[src/rtl/axis_frame_encoder_pkg.sv]
// Shared definitions for the byte-stream framer and its matching decoder.
package axis_frame_encoder_pkg;

    typedef enum logic [2:0] {
        S_IDLE,
        S_SYNC,
        S_DATA,
        S_COUNT,
        S_CSUM
    } state_t;

    localparam logic [7:0] SYNC_BYTE_DEFAULT = 8'hA5;

    // SYNC, count and checksum bytes added around every payload.
    localparam int unsigned FRAME_OVERHEAD = 3;

endpackage

[src/rtl/axis_frame_encoder_if.sv]
// Upstream (i*) and downstream (o*) byte-stream handshake bundle around the framer.
// The master modport is the framer itself; slave is the surrounding logic.
interface axis_frame_encoder_if;

    logic [7:0] idata;
    logic       ivalid;
    logic       iready;
    logic [7:0] odata;
    logic       ovalid;
    logic       oready;
    logic       olast;

    modport master (
        input  idata, ivalid, oready,
        output iready, odata, ovalid, olast
    );

    modport slave (
        output idata, ivalid, oready,
        input  iready, odata, ovalid, olast
    );

endinterface

[src/rtl/axis_idle_timer.sv]
// Idle-cycle counter: counts enabled cycles since the last clear and flags
// expiry once TIMEOUT-1 has been reached, holding there until cleared.
module axis_idle_timer #(
    parameter int unsigned TIMEOUT = 64
) (
    input  logic clock,
    input  logic reset,
    input  logic clear,
    input  logic enable,
    output logic expire
);

    localparam int unsigned   W     = (TIMEOUT > 2) ? $clog2(TIMEOUT) : 1;
    localparam logic [W-1:0]  LIMIT = W'(TIMEOUT - 1);

    logic [W-1:0] timer;

    assign expire = (timer == LIMIT);

    // Count idle cycles; saturate at the limit so the flag cannot wrap away.
    always_ff @(posedge clock) begin
        if (reset) begin
            timer <= '0;
        end else if (clear) begin
            timer <= '0;
        end else if (enable && !expire) begin
            timer <= timer + W'(1);
        end
    end

endmodule

[src/rtl/axis_frame_encoder.sv]
// Byte-stream framer: SYNC, pass-through payload, count byte, checksum byte.
// A frame closes after PAYLOAD_LEN bytes or after TIMEOUT idle cycles.
module axis_frame_encoder
    import axis_frame_encoder_pkg::*;
#(
    parameter int unsigned PAYLOAD_LEN = 16,
    parameter int unsigned TIMEOUT     = 64,
    parameter logic [7:0]  SYNC_BYTE   = SYNC_BYTE_DEFAULT
) (
    input  logic                 clock,
    input  logic                 reset,
    axis_frame_encoder_if.master bus,
    output logic                 busy
);

    state_t     state;
    state_t     state_next;
    logic [7:0] cnt;
    logic [7:0] sum;
    logic       xfer;
    logic       timer_clear;
    logic       timer_en;
    logic       timer_expire;

    axis_idle_timer #(
        .TIMEOUT(TIMEOUT)
    ) u_idle_timer (
        .clock  (clock),
        .reset  (reset),
        .clear  (timer_clear),
        .enable (timer_en),
        .expire (timer_expire)
    );

    assign busy = (state != S_IDLE);

    // Next-state and output decode; trailer bytes depend only on registers.
    always_comb begin
        state_next  = state;
        bus.iready  = 1'b0;
        bus.ovalid  = 1'b0;
        bus.odata   = '0;
        bus.olast   = 1'b0;
        xfer        = 1'b0;
        timer_clear = 1'b0;
        timer_en    = 1'b0;
        case (state)
            S_IDLE: begin
                if (bus.ivalid) state_next = S_SYNC;
            end
            S_SYNC: begin
                bus.ovalid = 1'b1;
                bus.odata  = SYNC_BYTE;
                if (bus.oready) state_next = S_DATA;
            end
            S_DATA: begin
                bus.odata  = bus.idata;
                bus.ovalid = bus.ivalid;
                bus.iready = bus.oready;
                xfer       = bus.ivalid && bus.oready;
                // A transfer both resets the timer and takes priority over expiry.
                if (xfer) begin
                    timer_clear = 1'b1;
                    if (cnt == 8'(PAYLOAD_LEN - 1)) state_next = S_COUNT;
                end else if (cnt != '0) begin
                    timer_en = 1'b1;
                    if (timer_expire) state_next = S_COUNT;
                end
            end
            S_COUNT: begin
                bus.ovalid = 1'b1;
                bus.odata  = cnt;
                if (bus.oready) state_next = S_CSUM;
            end
            S_CSUM: begin
                bus.ovalid = 1'b1;
                bus.odata  = sum;
                bus.olast  = 1'b1;
                if (bus.oready) begin
                    state_next  = S_IDLE;
                    timer_clear = 1'b1;
                end
            end
            default: state_next = S_IDLE;
        endcase
    end

    // State register plus byte count and running checksum of the payload.
    always_ff @(posedge clock) begin
        if (reset) begin
            state <= S_IDLE;
            cnt   <= '0;
            sum   <= '0;
        end else begin
            state <= state_next;
            if (xfer) begin
                cnt <= cnt + 8'd1;
                sum <= sum + bus.idata;
            end else if (state == S_CSUM && bus.oready) begin
                cnt <= '0;
                sum <= '0;
            end
        end
    end

endmodule

[src/flat_wrapper.sv]
// flat-port wrapper written by rule: the top's interface ports become plain ports
module axis_frame_encoder_flat import axis_frame_encoder_pkg::*;
#(
    parameter int unsigned PAYLOAD_LEN = 16,
    parameter int unsigned TIMEOUT     = 64,
    parameter logic [7:0]  SYNC_BYTE   = SYNC_BYTE_DEFAULT
)
  (clock, reset, busy, bus_idata, bus_ivalid, bus_oready, bus_iready, bus_odata, bus_ovalid, bus_olast);
  axis_frame_encoder_if bus_i ();
  input  logic clock;
  input  logic reset;
  output logic busy;
  input wire logic [$bits(bus_i.idata)-1:0] bus_idata;
  input wire logic [$bits(bus_i.ivalid)-1:0] bus_ivalid;
  input wire logic [$bits(bus_i.oready)-1:0] bus_oready;
  output wire logic [$bits(bus_i.iready)-1:0] bus_iready;
  output wire logic [$bits(bus_i.odata)-1:0] bus_odata;
  output wire logic [$bits(bus_i.ovalid)-1:0] bus_ovalid;
  output wire logic [$bits(bus_i.olast)-1:0] bus_olast;
  assign bus_i.idata = bus_idata;
  assign bus_i.ivalid = bus_ivalid;
  assign bus_i.oready = bus_oready;
  assign bus_iready = bus_i.iready;
  assign bus_odata = bus_i.odata;
  assign bus_ovalid = bus_i.ovalid;
  assign bus_olast = bus_i.olast;
  axis_frame_encoder #(.PAYLOAD_LEN(PAYLOAD_LEN), .TIMEOUT(TIMEOUT), .SYNC_BYTE(SYNC_BYTE)) u_core (.clock(clock), .reset(reset), .bus(bus_i), .busy(busy));
endmodule
[config.mk]
export PLATFORM = asap7
export DESIGN_NAME = axis_frame_encoder_flat
export DESIGN_NICKNAME = d
export VERILOG_FILES = /design/src/rtl/axis_frame_encoder_pkg.sv /design/src/rtl/axis_frame_encoder_if.sv /design/src/rtl/axis_idle_timer.sv /design/src/rtl/axis_frame_encoder.sv /design/src/flat_wrapper.sv
export SDC_FILE = /design/constraint.sdc
export NUM_CORES = 1
export LEC_CHECK = 0
export ABC_AREA = 0
export BUFFER_PORTS_ARGS = -buffer_cell BUFx2_ASAP7_75t_R
export CORE_UTILIZATION = 40
export CORNER = WC
export DETAILED_ROUTE_END_ITERATION = 7
export GPL_ROUTABILITY_DRIVEN = 0
export MAX_ROUTING_LAYER = M5
export SYNTH_ARGS = -nofsm -noshare
export SYNTH_HDL_FRONTEND = slang
export SYNTH_SLANG_ARGS = --single-unit
[constraint.sdc]
# times in ps, capacitances in fF
create_clock -name clock -period 780 [get_ports clock]
set_clock_uncertainty 10 [all_clocks]
set_input_delay 39 -clock clock [delete_from_list [all_inputs] [get_ports clock]]
set_output_delay 39 -clock clock [all_outputs]
set_load 5 [all_outputs]
==> results of run 1 <==
[cell families (layout without fill, tap and decap cells)]
kind of cell | Yosys count | after routing | share of synthesized area (%)
adder cells (fa/ha/maj) | 6 | 6 | 3.19
XOR/XNOR | 8 | 8 | 4.76
AND/OR/NAND/NOR | 80 | 80 | 27.3
buffers and inverters | 41 | 60 | 8.44
AO/OA/AOI/OAI | 69 | 69 | 29.3
flip-flops | 25 | 25 | 27.0
[routing by layer]
layer / global-route usage [%] / vias to the layer above
M1: - / 828
M2: 16.2 / 1098
M3: 13.2 / 115
M4: 1.56 / 19
M5: 1.63 / 0
M6: - / 0
M7: - / -
[power groups by stage]
stage	registers, mW	logic, mW	clock network, mW
2_1_floorplan	0.0385	0.0513	0
3_3_place_gp	0.0411	0.0582	0
3_5_place_dp	0.0411	0.0581	0
4_1_cts	0.0398	0.0585	0.0235
5_1_grt	0.0402	0.0610	0.0244
6_report	0.0398	0.0581	0.0231
[tightest hold or removal path: stages]
cell	delay, ps
BUFx2	19
BUFx2	52
AOI21x1	23
[area by class of cell]
class                      count  area [sq um]
multi-input combinational    163          17.4
timing repair buffer          27          1.97
clock buffer                   4         0.656
sequential                    25          7.29
fill                         379          35.7
tap                           60          1.75
inverter                      29          1.31
[state kept, by name, summed over array words and instances (netlist names)]
signal	cells
u_core.cnt	8
u_core.state	3
u_core.sum	8
u_core.u_idle_timer.timer	6
[placed cells by master (no fill, tap or decap), types with 4 or more instances in the layout]
cell type	instances
AND3x1	10
AO21x1	20
NAND2x1	14
NOR2x1	12
INVx1	28
AND2x2	13
OR2x2	8
DFFHQNx1	25
BUFx2	30
MAJx2	5
AO32x1	4
OA21x2	12
OAI21x1	7
OR3x1	12
XNOR2x2	8
AO22x1	8
AOI21x1	6
OR4x1	4
[path summary, 6_finish.rpt]
| path | from | to |
|---|---|---|
| max reg2reg | u_core.state[2] | u_core.cnt[5] |
| min | reset | u_core.cnt[7] |
| max | u_core.state[2] | u_core.cnt[5] |
| min reg2reg | u_core.sum[5] | u_core.sum[5] |
[repair_timing]
action / CTS / global route
hold endpoints to repair: 7 / 0
setup endpoints to repair: 0 / 0
hold buffers: 3 / 0
==> results.yml, run 1 <==
outcome:
  status: "completed"
logic_synthesis:
  synth_common_cells: "INVx1, DFFHQNx1, AO21x1"
  ys_async_sr_fraction_pct: 0
  synth.ff_latch_count: 25
  yosysUniqueCellTypes: 35
  ys_warn_count: 1
  synth-seq-area-share_pct: 27.0
  synth_cells: 229
  ys.flop_type: "DFFHQNx1"
  syn_area_per_cell_sq_um: 0.118
  yosysMostFrequentCell: "INVx1"
  synth_top_cell_area_share_pct: 27.0
  synth_area_leader_cell: "DFFHQNx1"
  synth_area_sq_um: 27.0
  synth.area.top_cells: "DFFHQNx1, AO21x1, XNOR2x2"
  syn_nets: 242
grt:
  gr-total-overflow: 0
  grt_usage_pct: 8.74
  grt_max_degree: 19
  grt_pass1_vias: 1887
  grt_pass1_wl_um: 881
sta:
  tightest_slew_ps: 173
  slew_viol_final: 0
  fin_ws_ps: 246
  grt_setup_unrepaired: "no"
  fin_crit_ps: 534
  fmax_ghz: 1.87
  relSlewSlack_pct: 45.9
  holdWs_ps: 13.8
  finalCritPeriodShare_pct: 68.5
  hold_viol_final: 0
  setup_viol: 0
  fin_setup_tns_ps: 0
detailed_routing:
  routed-wl-m3_um: 260
  wl_m2_um: 222
  top_layer_used: "M5"
  first_pass_iters: 4
  drtIter0Drc: 28
  wire_per_inst_um: 1.77
  routed-via-count: 2060
  remaining_drc_errors: 0
  routed_wl_um: 545
  ant_nets: 0
  dr_wl_m4_um: 47
  routed_via_density: 6.69
critical_path:
  start_kind: "flop"
  crit_chain: "INVx1 > AND2x2 > AO21x1 > AND3x1 > NOR2x1 > AO21x1 > OA21x2"
  reg2regPathDepth: 7
  crit_cells: 7
  crit_path_end_kind: "flop"
  arrival_ps: 585
  crit_required_ps: 830
  cp_num_buf_inv: 1
  crit_family: "simple AND/OR/NAND/NOR gates"
  path_class: "flop to flop"
  crit_path_top_delay_cell: "DFFHQNx1"
  crit_fanout: 15
  cp_slowest_stage_delay_ps: 163
  cp_common_cell: "AO21x1"
  r2r_slack_ps: 246
finish:
  drive_gt1_share_pct: 34.3
  layout-area-overhead-vs-synth_pct: 12.7
  final_area_sq_um: 30.4
  final_cells: 308
  n_antenna_cell: 0
  final_core_util_pct: 46.0
  fin_nets: 262
pwr:
  peakVddDrop_mv: 1.01
  p_seq_share_pct: 32.9
  internal_power_mw: 0.0725
  pwr_density_cell_mw_per_mm2: 3990
  clkPwrFrac_pct: 19.1
  leakage_nw: 370
  finalPower_mw: 0.121
  switching_share_pct: 39.8
  power_frac_comb_pct: 48.0
  power.net_switching_mw: 0.0482
floorplanning:
  core_area_sq_um: 66.0
  dieWidth_um: 10.2
  io-pin-count: 24
  die_area_sq_um: 104
  rows: 30
  start_util_pct: 40.8
  die-height_um: 10.2
placed_design:
  dp_hpwl_um: 415
  post_dp_cell_area_sq_um: 29.5
  dp_cells: 301
  dp_slack_ps: 258
  port-buffer-count: 23
cts:
  cts-htree-levels: 1
  path_clk_slew_ps: 70
  root_buffer: "BUFx2"
  cts_buffer_depth: 2
  cts_tree: "built"
  cts_sinks: 25
  clk_latency_ps: 79
  cts_resized: 0
  post_cts.repair.setup_buffers: 0
  cts_buffers: 3
hold_path:
  holdPathStages: 3
  hold_path.class: "input port to flop"
job:
  cap_viol_max_count: 0
Note: power is estimated with default switching activity, not from simulation.
==> inputs of run 2 (changes only) <==
==> constraint.sdc (replaced) <==
# times in ps, capacitances in fF
create_clock -name clock -period 510 [get_ports clock]
set_clock_uncertainty 10 [all_clocks]
set_input_delay 25.5 -clock clock [delete_from_list [all_inputs] [get_ports clock]]
set_output_delay 25.5 -clock clock [all_outputs]
set_load 5 [all_outputs]
==> run 2 against run 1 <==
Design area grew 2.4%; via count increased by 0.19%; hold slack lost 7.9 ps; first-iteration DRC count grew to 3.1 times the previous value; critical endpoint is now bus_odata[6].
==> results.yml, run 2 (same netlist as run 1, synthesis figures left out) <==
critical_path:
  crit_required_ps: 475
  cp_common_cell: "BUFx2"
  crit_start: "u_core.state[1]"
  arrival_ps: 450
  r2r_start: "u_core.sum[1]"
  cp_slowest_stage_delay_ps: 137
  reg2regPathDepth: 9
  crit_fanout: 8
  crit_path_top_delay_cell: "DFFHQNx2"
  crit_chain: "BUFx2 > NAND2x2 > NOR2x1 > BUFx2 > AO32x1 > BUFx2"
  crit_path_end_kind: "primary output"
  path_class: "flop to primary output"
  start_kind: "flop"
hold_path:
  min_from: "bus_idata[0]"
  hold_path.class: "input port to flop"
  holdPathStages: 4
detailed_routing:
  wire_per_inst_um: 1.76
  routed_wl_um: 563
  routed-via-count: 2064
  drtIter0Drc: 86
  first_pass_iters: 3
  ant_nets: 0
  routed_via_density: 6.45
  remaining_drc_errors: 0
grt:
  gr-total-overflow: 0
  grt.m3_usage_pct: 15.0
  m2_usage_pct: 15.6
  grt_pass1_wl_um: 921
  grt_usage_pct: 9.13
  grt_pass1_vias: 1941
  grt_max_degree: 22
  top_usage_layer: "M2"
  grtUsagem4_pct: 1.92
sta:
  setup_viol: 0
  holdWs_ps: 5.90
  finalCritPeriodShare_pct: 95.3
  relSlewSlack_pct: 64.0
  fin_crit_ps: 486
  hold_viol_final: 0
  fin_setup_tns_ps: 0
  fmax_ghz: 2.06
  fin_ws_ps: 24.1
  slew_viol_final: 0
  tightest_slew_ps: 115
  grt_setup_unrepaired: "no"
floorplanning:
  dieWidth_um: 10.2
  die-height_um: 10.2
  core_area_sq_um: 66.0
  io-pin-count: 24
  start_util_pct: 40.8
  die_area_sq_um: 104
  rows: 30
placed_design:
  dp_slack_ps: 34.4
  port-buffer-count: 23
  post_dp_cell_area_sq_um: 30.4
  dp_hpwl_um: 442
finish:
  n_antenna_cell: 0
  final_cell_mix: "BUFx2, INVx1, DFFHQNx1"
  layout_commonest_cell: "BUFx2"
  fin_nets: 274
  drive_gt1_share_pct: 38.1
  fillerInstances: 382
  top_regs: "u_core.cnt: 8 flops, u_core.sum: 8 flops, u_core.u_idle_timer.timer: 6 flops"
  final_area_sq_um: 31.1
  layout-area-overhead-vs-synth_pct: 15.4
job:
  cap_viol_max_count: 0
pwr:
  peakVddDrop_mv: 1.33
  pwr_density_cell_mw_per_mm2: 5790
  finalPower_mw: 0.180
  leakage_nw: 384
cts:
  cts_buffers: 3
  cts_buffer_depth: 2
  clk_latency_ps: 75
  cts-htree-levels: 1
  cts_sinks: 25
  root_buffer: "BUFx2"
  cts_tree: "built"
  path_clk_slew_ps: 67
outcome:
  status: "completed"
-- run 2: cell count changes in the layout (fill, tap and decap cells not counted) --
cell	previous run	this run
BUFx2	30	41
BUFx10	0	1
BUFx24	1	0
BUFx3	0	1
DFFHQNx1	25	24
DFFHQNx2	0	1
NOR2x1	12	11
NOR2x2	0	1
-- run 2: final timing paths --
path | slack (ps) | end
max | 24 | bus_odata[6]
min | 6 | u_core.sum[0]
min reg2reg | 72 | u_core.sum[5]
max reg2reg | 30 | u_core.sum[6]
-- run 2: what timing repair did --
item | 4_1_cts | 5_1_grt
endpoints found under the setup margin | 0 | 6
setup buffers | 0 | 0
hold buffers | 3 | 0
endpoints found under the hold margin | 7 | 0
resized for setup | 0 | 2
-- run 2: through the flow --
stage	instances	util, %
floorplan	229	-
global placement	313	46.0
detailed placement	313	46.0
CTS	320	47.0
global route	320	47.1
finish	320	47.1
-- run 2: routing by layer --
metal,up-vias,wire length [um]
M1,852,-
M2,1117,218
M3,81,292
M4,14,37
M5,0,14
M6,0,0
M7,-,0
-- run 2: worst max-delay path, delay by kind of cell (launching register included) --
| family | cells | cell delay, ps |
|---|---|---|
| compound gates | 1 | 50 |
| buf+inv | 3 | 140 |
| simple gates | 2 | 47 |
| flops | 1 | 137 |
-- run 2: layout make-up --
type	count	area [sq um]	area share, %
multi-input combinational	163	17.5	56.1
sequential	25	7.30	23.5
timing repair buffer	39	2.86	9.19
tap	60	1.75	5.63
inverter	29	1.31	4.22
clock buffer	4	0.423	1.36
-- run 2: report_power, final --
part | internal, mW | switching [mW] | leakage, nW
registers | 0.0526 | 0.00504 | 64.5
clock network | 0.0112 | 0.0138 | 7.07
logic | 0.0418 | 0.0551 | 312
==> inputs of run 3 (changes only) <==
--- a/config.mk
+++ b/config.mk
@@ -7,11 +7,12 @@
 export LEC_CHECK = 0
 export ABC_AREA = 0
 export BUFFER_PORTS_ARGS = -buffer_cell BUFx2_ASAP7_75t_R
-export CORE_UTILIZATION = 40
+export CORE_UTILIZATION = 55
 export CORNER = WC
 export DETAILED_ROUTE_END_ITERATION = 7
 export GPL_ROUTABILITY_DRIVEN = 0
 export MAX_ROUTING_LAYER = M5
+export PLACE_DENSITY = 0.77
 export SYNTH_ARGS = -nofsm -noshare
 export SYNTH_HDL_FRONTEND = slang
 export SYNTH_SLANG_ARGS = --single-unit
==> run 3 against run 2 <==
Sequential cell count stayed put; core utilization is 18 points higher; power is 3.1% lower; count of clock-buffer cells in the layout is the same; non-clock buffer count increased by 2; sequential power fell by 1%; register-to-register slack worse by 8 ps; via count grew 2.3%; fmax down 0.46%; critical path depth increased by 2; clock power fell by 19%; combinational power about the same; highest routed layer unchanged.
==> results.yml, run 3 (same netlist as run 1, synthesis figures left out) <==
outcome:
  status: "completed"
sta:
  hold_viol_final: 0
  setup_viol: 0
  tightest_slew_ps: 134
  relSlewSlack_pct: 58.2
  finalCritPeriodShare_pct: 95.7
  slew_viol_final: 0
  grt_setup_unrepaired: "no"
  fin_crit_ps: 488
  fin_setup_tns_ps: 0
  fmax_ghz: 2.05
critical_path:
  start_kind: "flop"
  crit_required_ps: 565
  crit_fanout: 6
  arrival_ps: 543
  crit_path_end_kind: "flop"
  path_class: "flop to flop"
detailed_routing:
  routed-via-count: 2112
  routed_via_density: 6.77
  remaining_drc_errors: 0
  wire_per_inst_um: 1.71
  ant_nets: 0
  routed_wl_um: 534
  drtIter0Drc: 38
  first_pass_iters: 2
grt:
  grt_usage_pct: 11.1
  gr-total-overflow: 0
  grt_pass1_wl_um: 869
  grt_max_degree: 22
  grt_pass1_vias: 2035
finish:
  n_antenna_cell: 0
  layout_commonest_cell: "BUFx2"
  fin_nets: 276
  fillerInstances: 272
  layout-area-overhead-vs-synth_pct: 14.1
  drive_gt1_share_pct: 37.8
  ff_latch_area_sq_um: 7.29
  top_regs: "u_core.cnt: 8 flops, u_core.sum: 8 flops, u_core.u_idle_timer.timer: 6 flops"
  multi_input_area_sq_um: 17.4
  final_area_sq_um: 30.8
  final_cell_mix: "BUFx2, INVx1, DFFHQNx1"
pwr:
  leakage_nw: 384
  peakVddDrop_mv: 1.33
  pwr_density_cell_mw_per_mm2: 5670
placed_design:
  port-buffer-count: 23
  dp_hpwl_um: 417
  post_dp_cell_area_sq_um: 30.2
floorplanning:
  core_area_sq_um: 47.0
  rows: 25
  die_area_sq_um: 81.0
  dieWidth_um: 9.00
  start_util_pct: 57.3
  die-height_um: 9.00
  io-pin-count: 24
cts:
  path_clk_slew_ps: 69
  clk_latency_ps: 76
  cts_buffer_depth: 2
  root_buffer: "BUFx2"
  cts_tree: "built"
  cts-htree-levels: 1
  cts_resized: 0
  cts_buffers: 3
  cts_sinks: 25
hold_path:
  hold_path.class: "input port to flop"
job:
  cap_viol_max_count: 0
==> run 3: worst max-delay path, cell delays in order, from the launching register on <==
cell	delay, ps
DFFHQNx1	131
BUFx3	54
NAND2x2	23
NOR2x1	25
AND2x2	33
OR4x1	80
OR4x1	70
AOI21x1	19
BUFx2	32
==> run 3: where the power goes <==
| part | internal (mW) | switching (mW) |
|---|---|---|
| Combinational | 0.0419 | 0.0550 |
| Sequential | 0.0524 | 0.00449 |
| Clock | 0.00625 | 0.0141 |
==> run 3: cell type report <==
type,instances,area share (%)
Clock buffer,4,0.948
Sequential cell,25,23.7
Tap cell,50,4.74
Multi-Input combinational cell,163,56.5
Inverter,29,4.27
Timing Repair Buffer,41,9.81
==> run 3: what timing repair did <==
item	in CTS	in global routing
setup buffers	0	0
hold buffers	3	1
hold endpoints to repair	7	1
==> run 3: layer usage <==
| metal | GRT usage [%] | wire (um) | share of wire (%) | vias up |
|---|---|---|---|---|
| M7 | - | 0 | 0 | - |
| M6 | - | 0 | 0 | 0 |
| M5 | 2.02 | 11 | 2.1 | 0 |
| M4 | 2.08 | 46 | 8.6 | 16 |
| M3 | 18.4 | 271 | 51 | 104 |
| M2 | 18.5 | 204 | 38 | 1136 |
| M1 | - | - | - | 856 |
==> run 3: through the flow <==
step	hold WS, ps	setup WS, ps	cells	util (%)	total power [mW]
after floorplan	33.6	47.6	229	-	0.137
after global placement	70.1	43.9	304	64.2	0.155
after detailed placement	71.5	40.8	304	64.2	0.156
after CTS	0.832	22.5	311	65.3	0.175
after global routing	4.41	6.12	312	65.4	0.181
final	7.09	21.9	312	65.4	0.175
==> run 3: final timing paths <==
path              startpoint               to  slack, ps  depth (start not counted)
min reg2reg    u_core.sum[5]    u_core.sum[5]         72                          1
min             bus_idata[0]    u_core.sum[0]          7                          4
max          u_core.state[1]  u_core.state[2]         22                          8
max reg2reg  u_core.state[1]  u_core.state[2]         22                          8
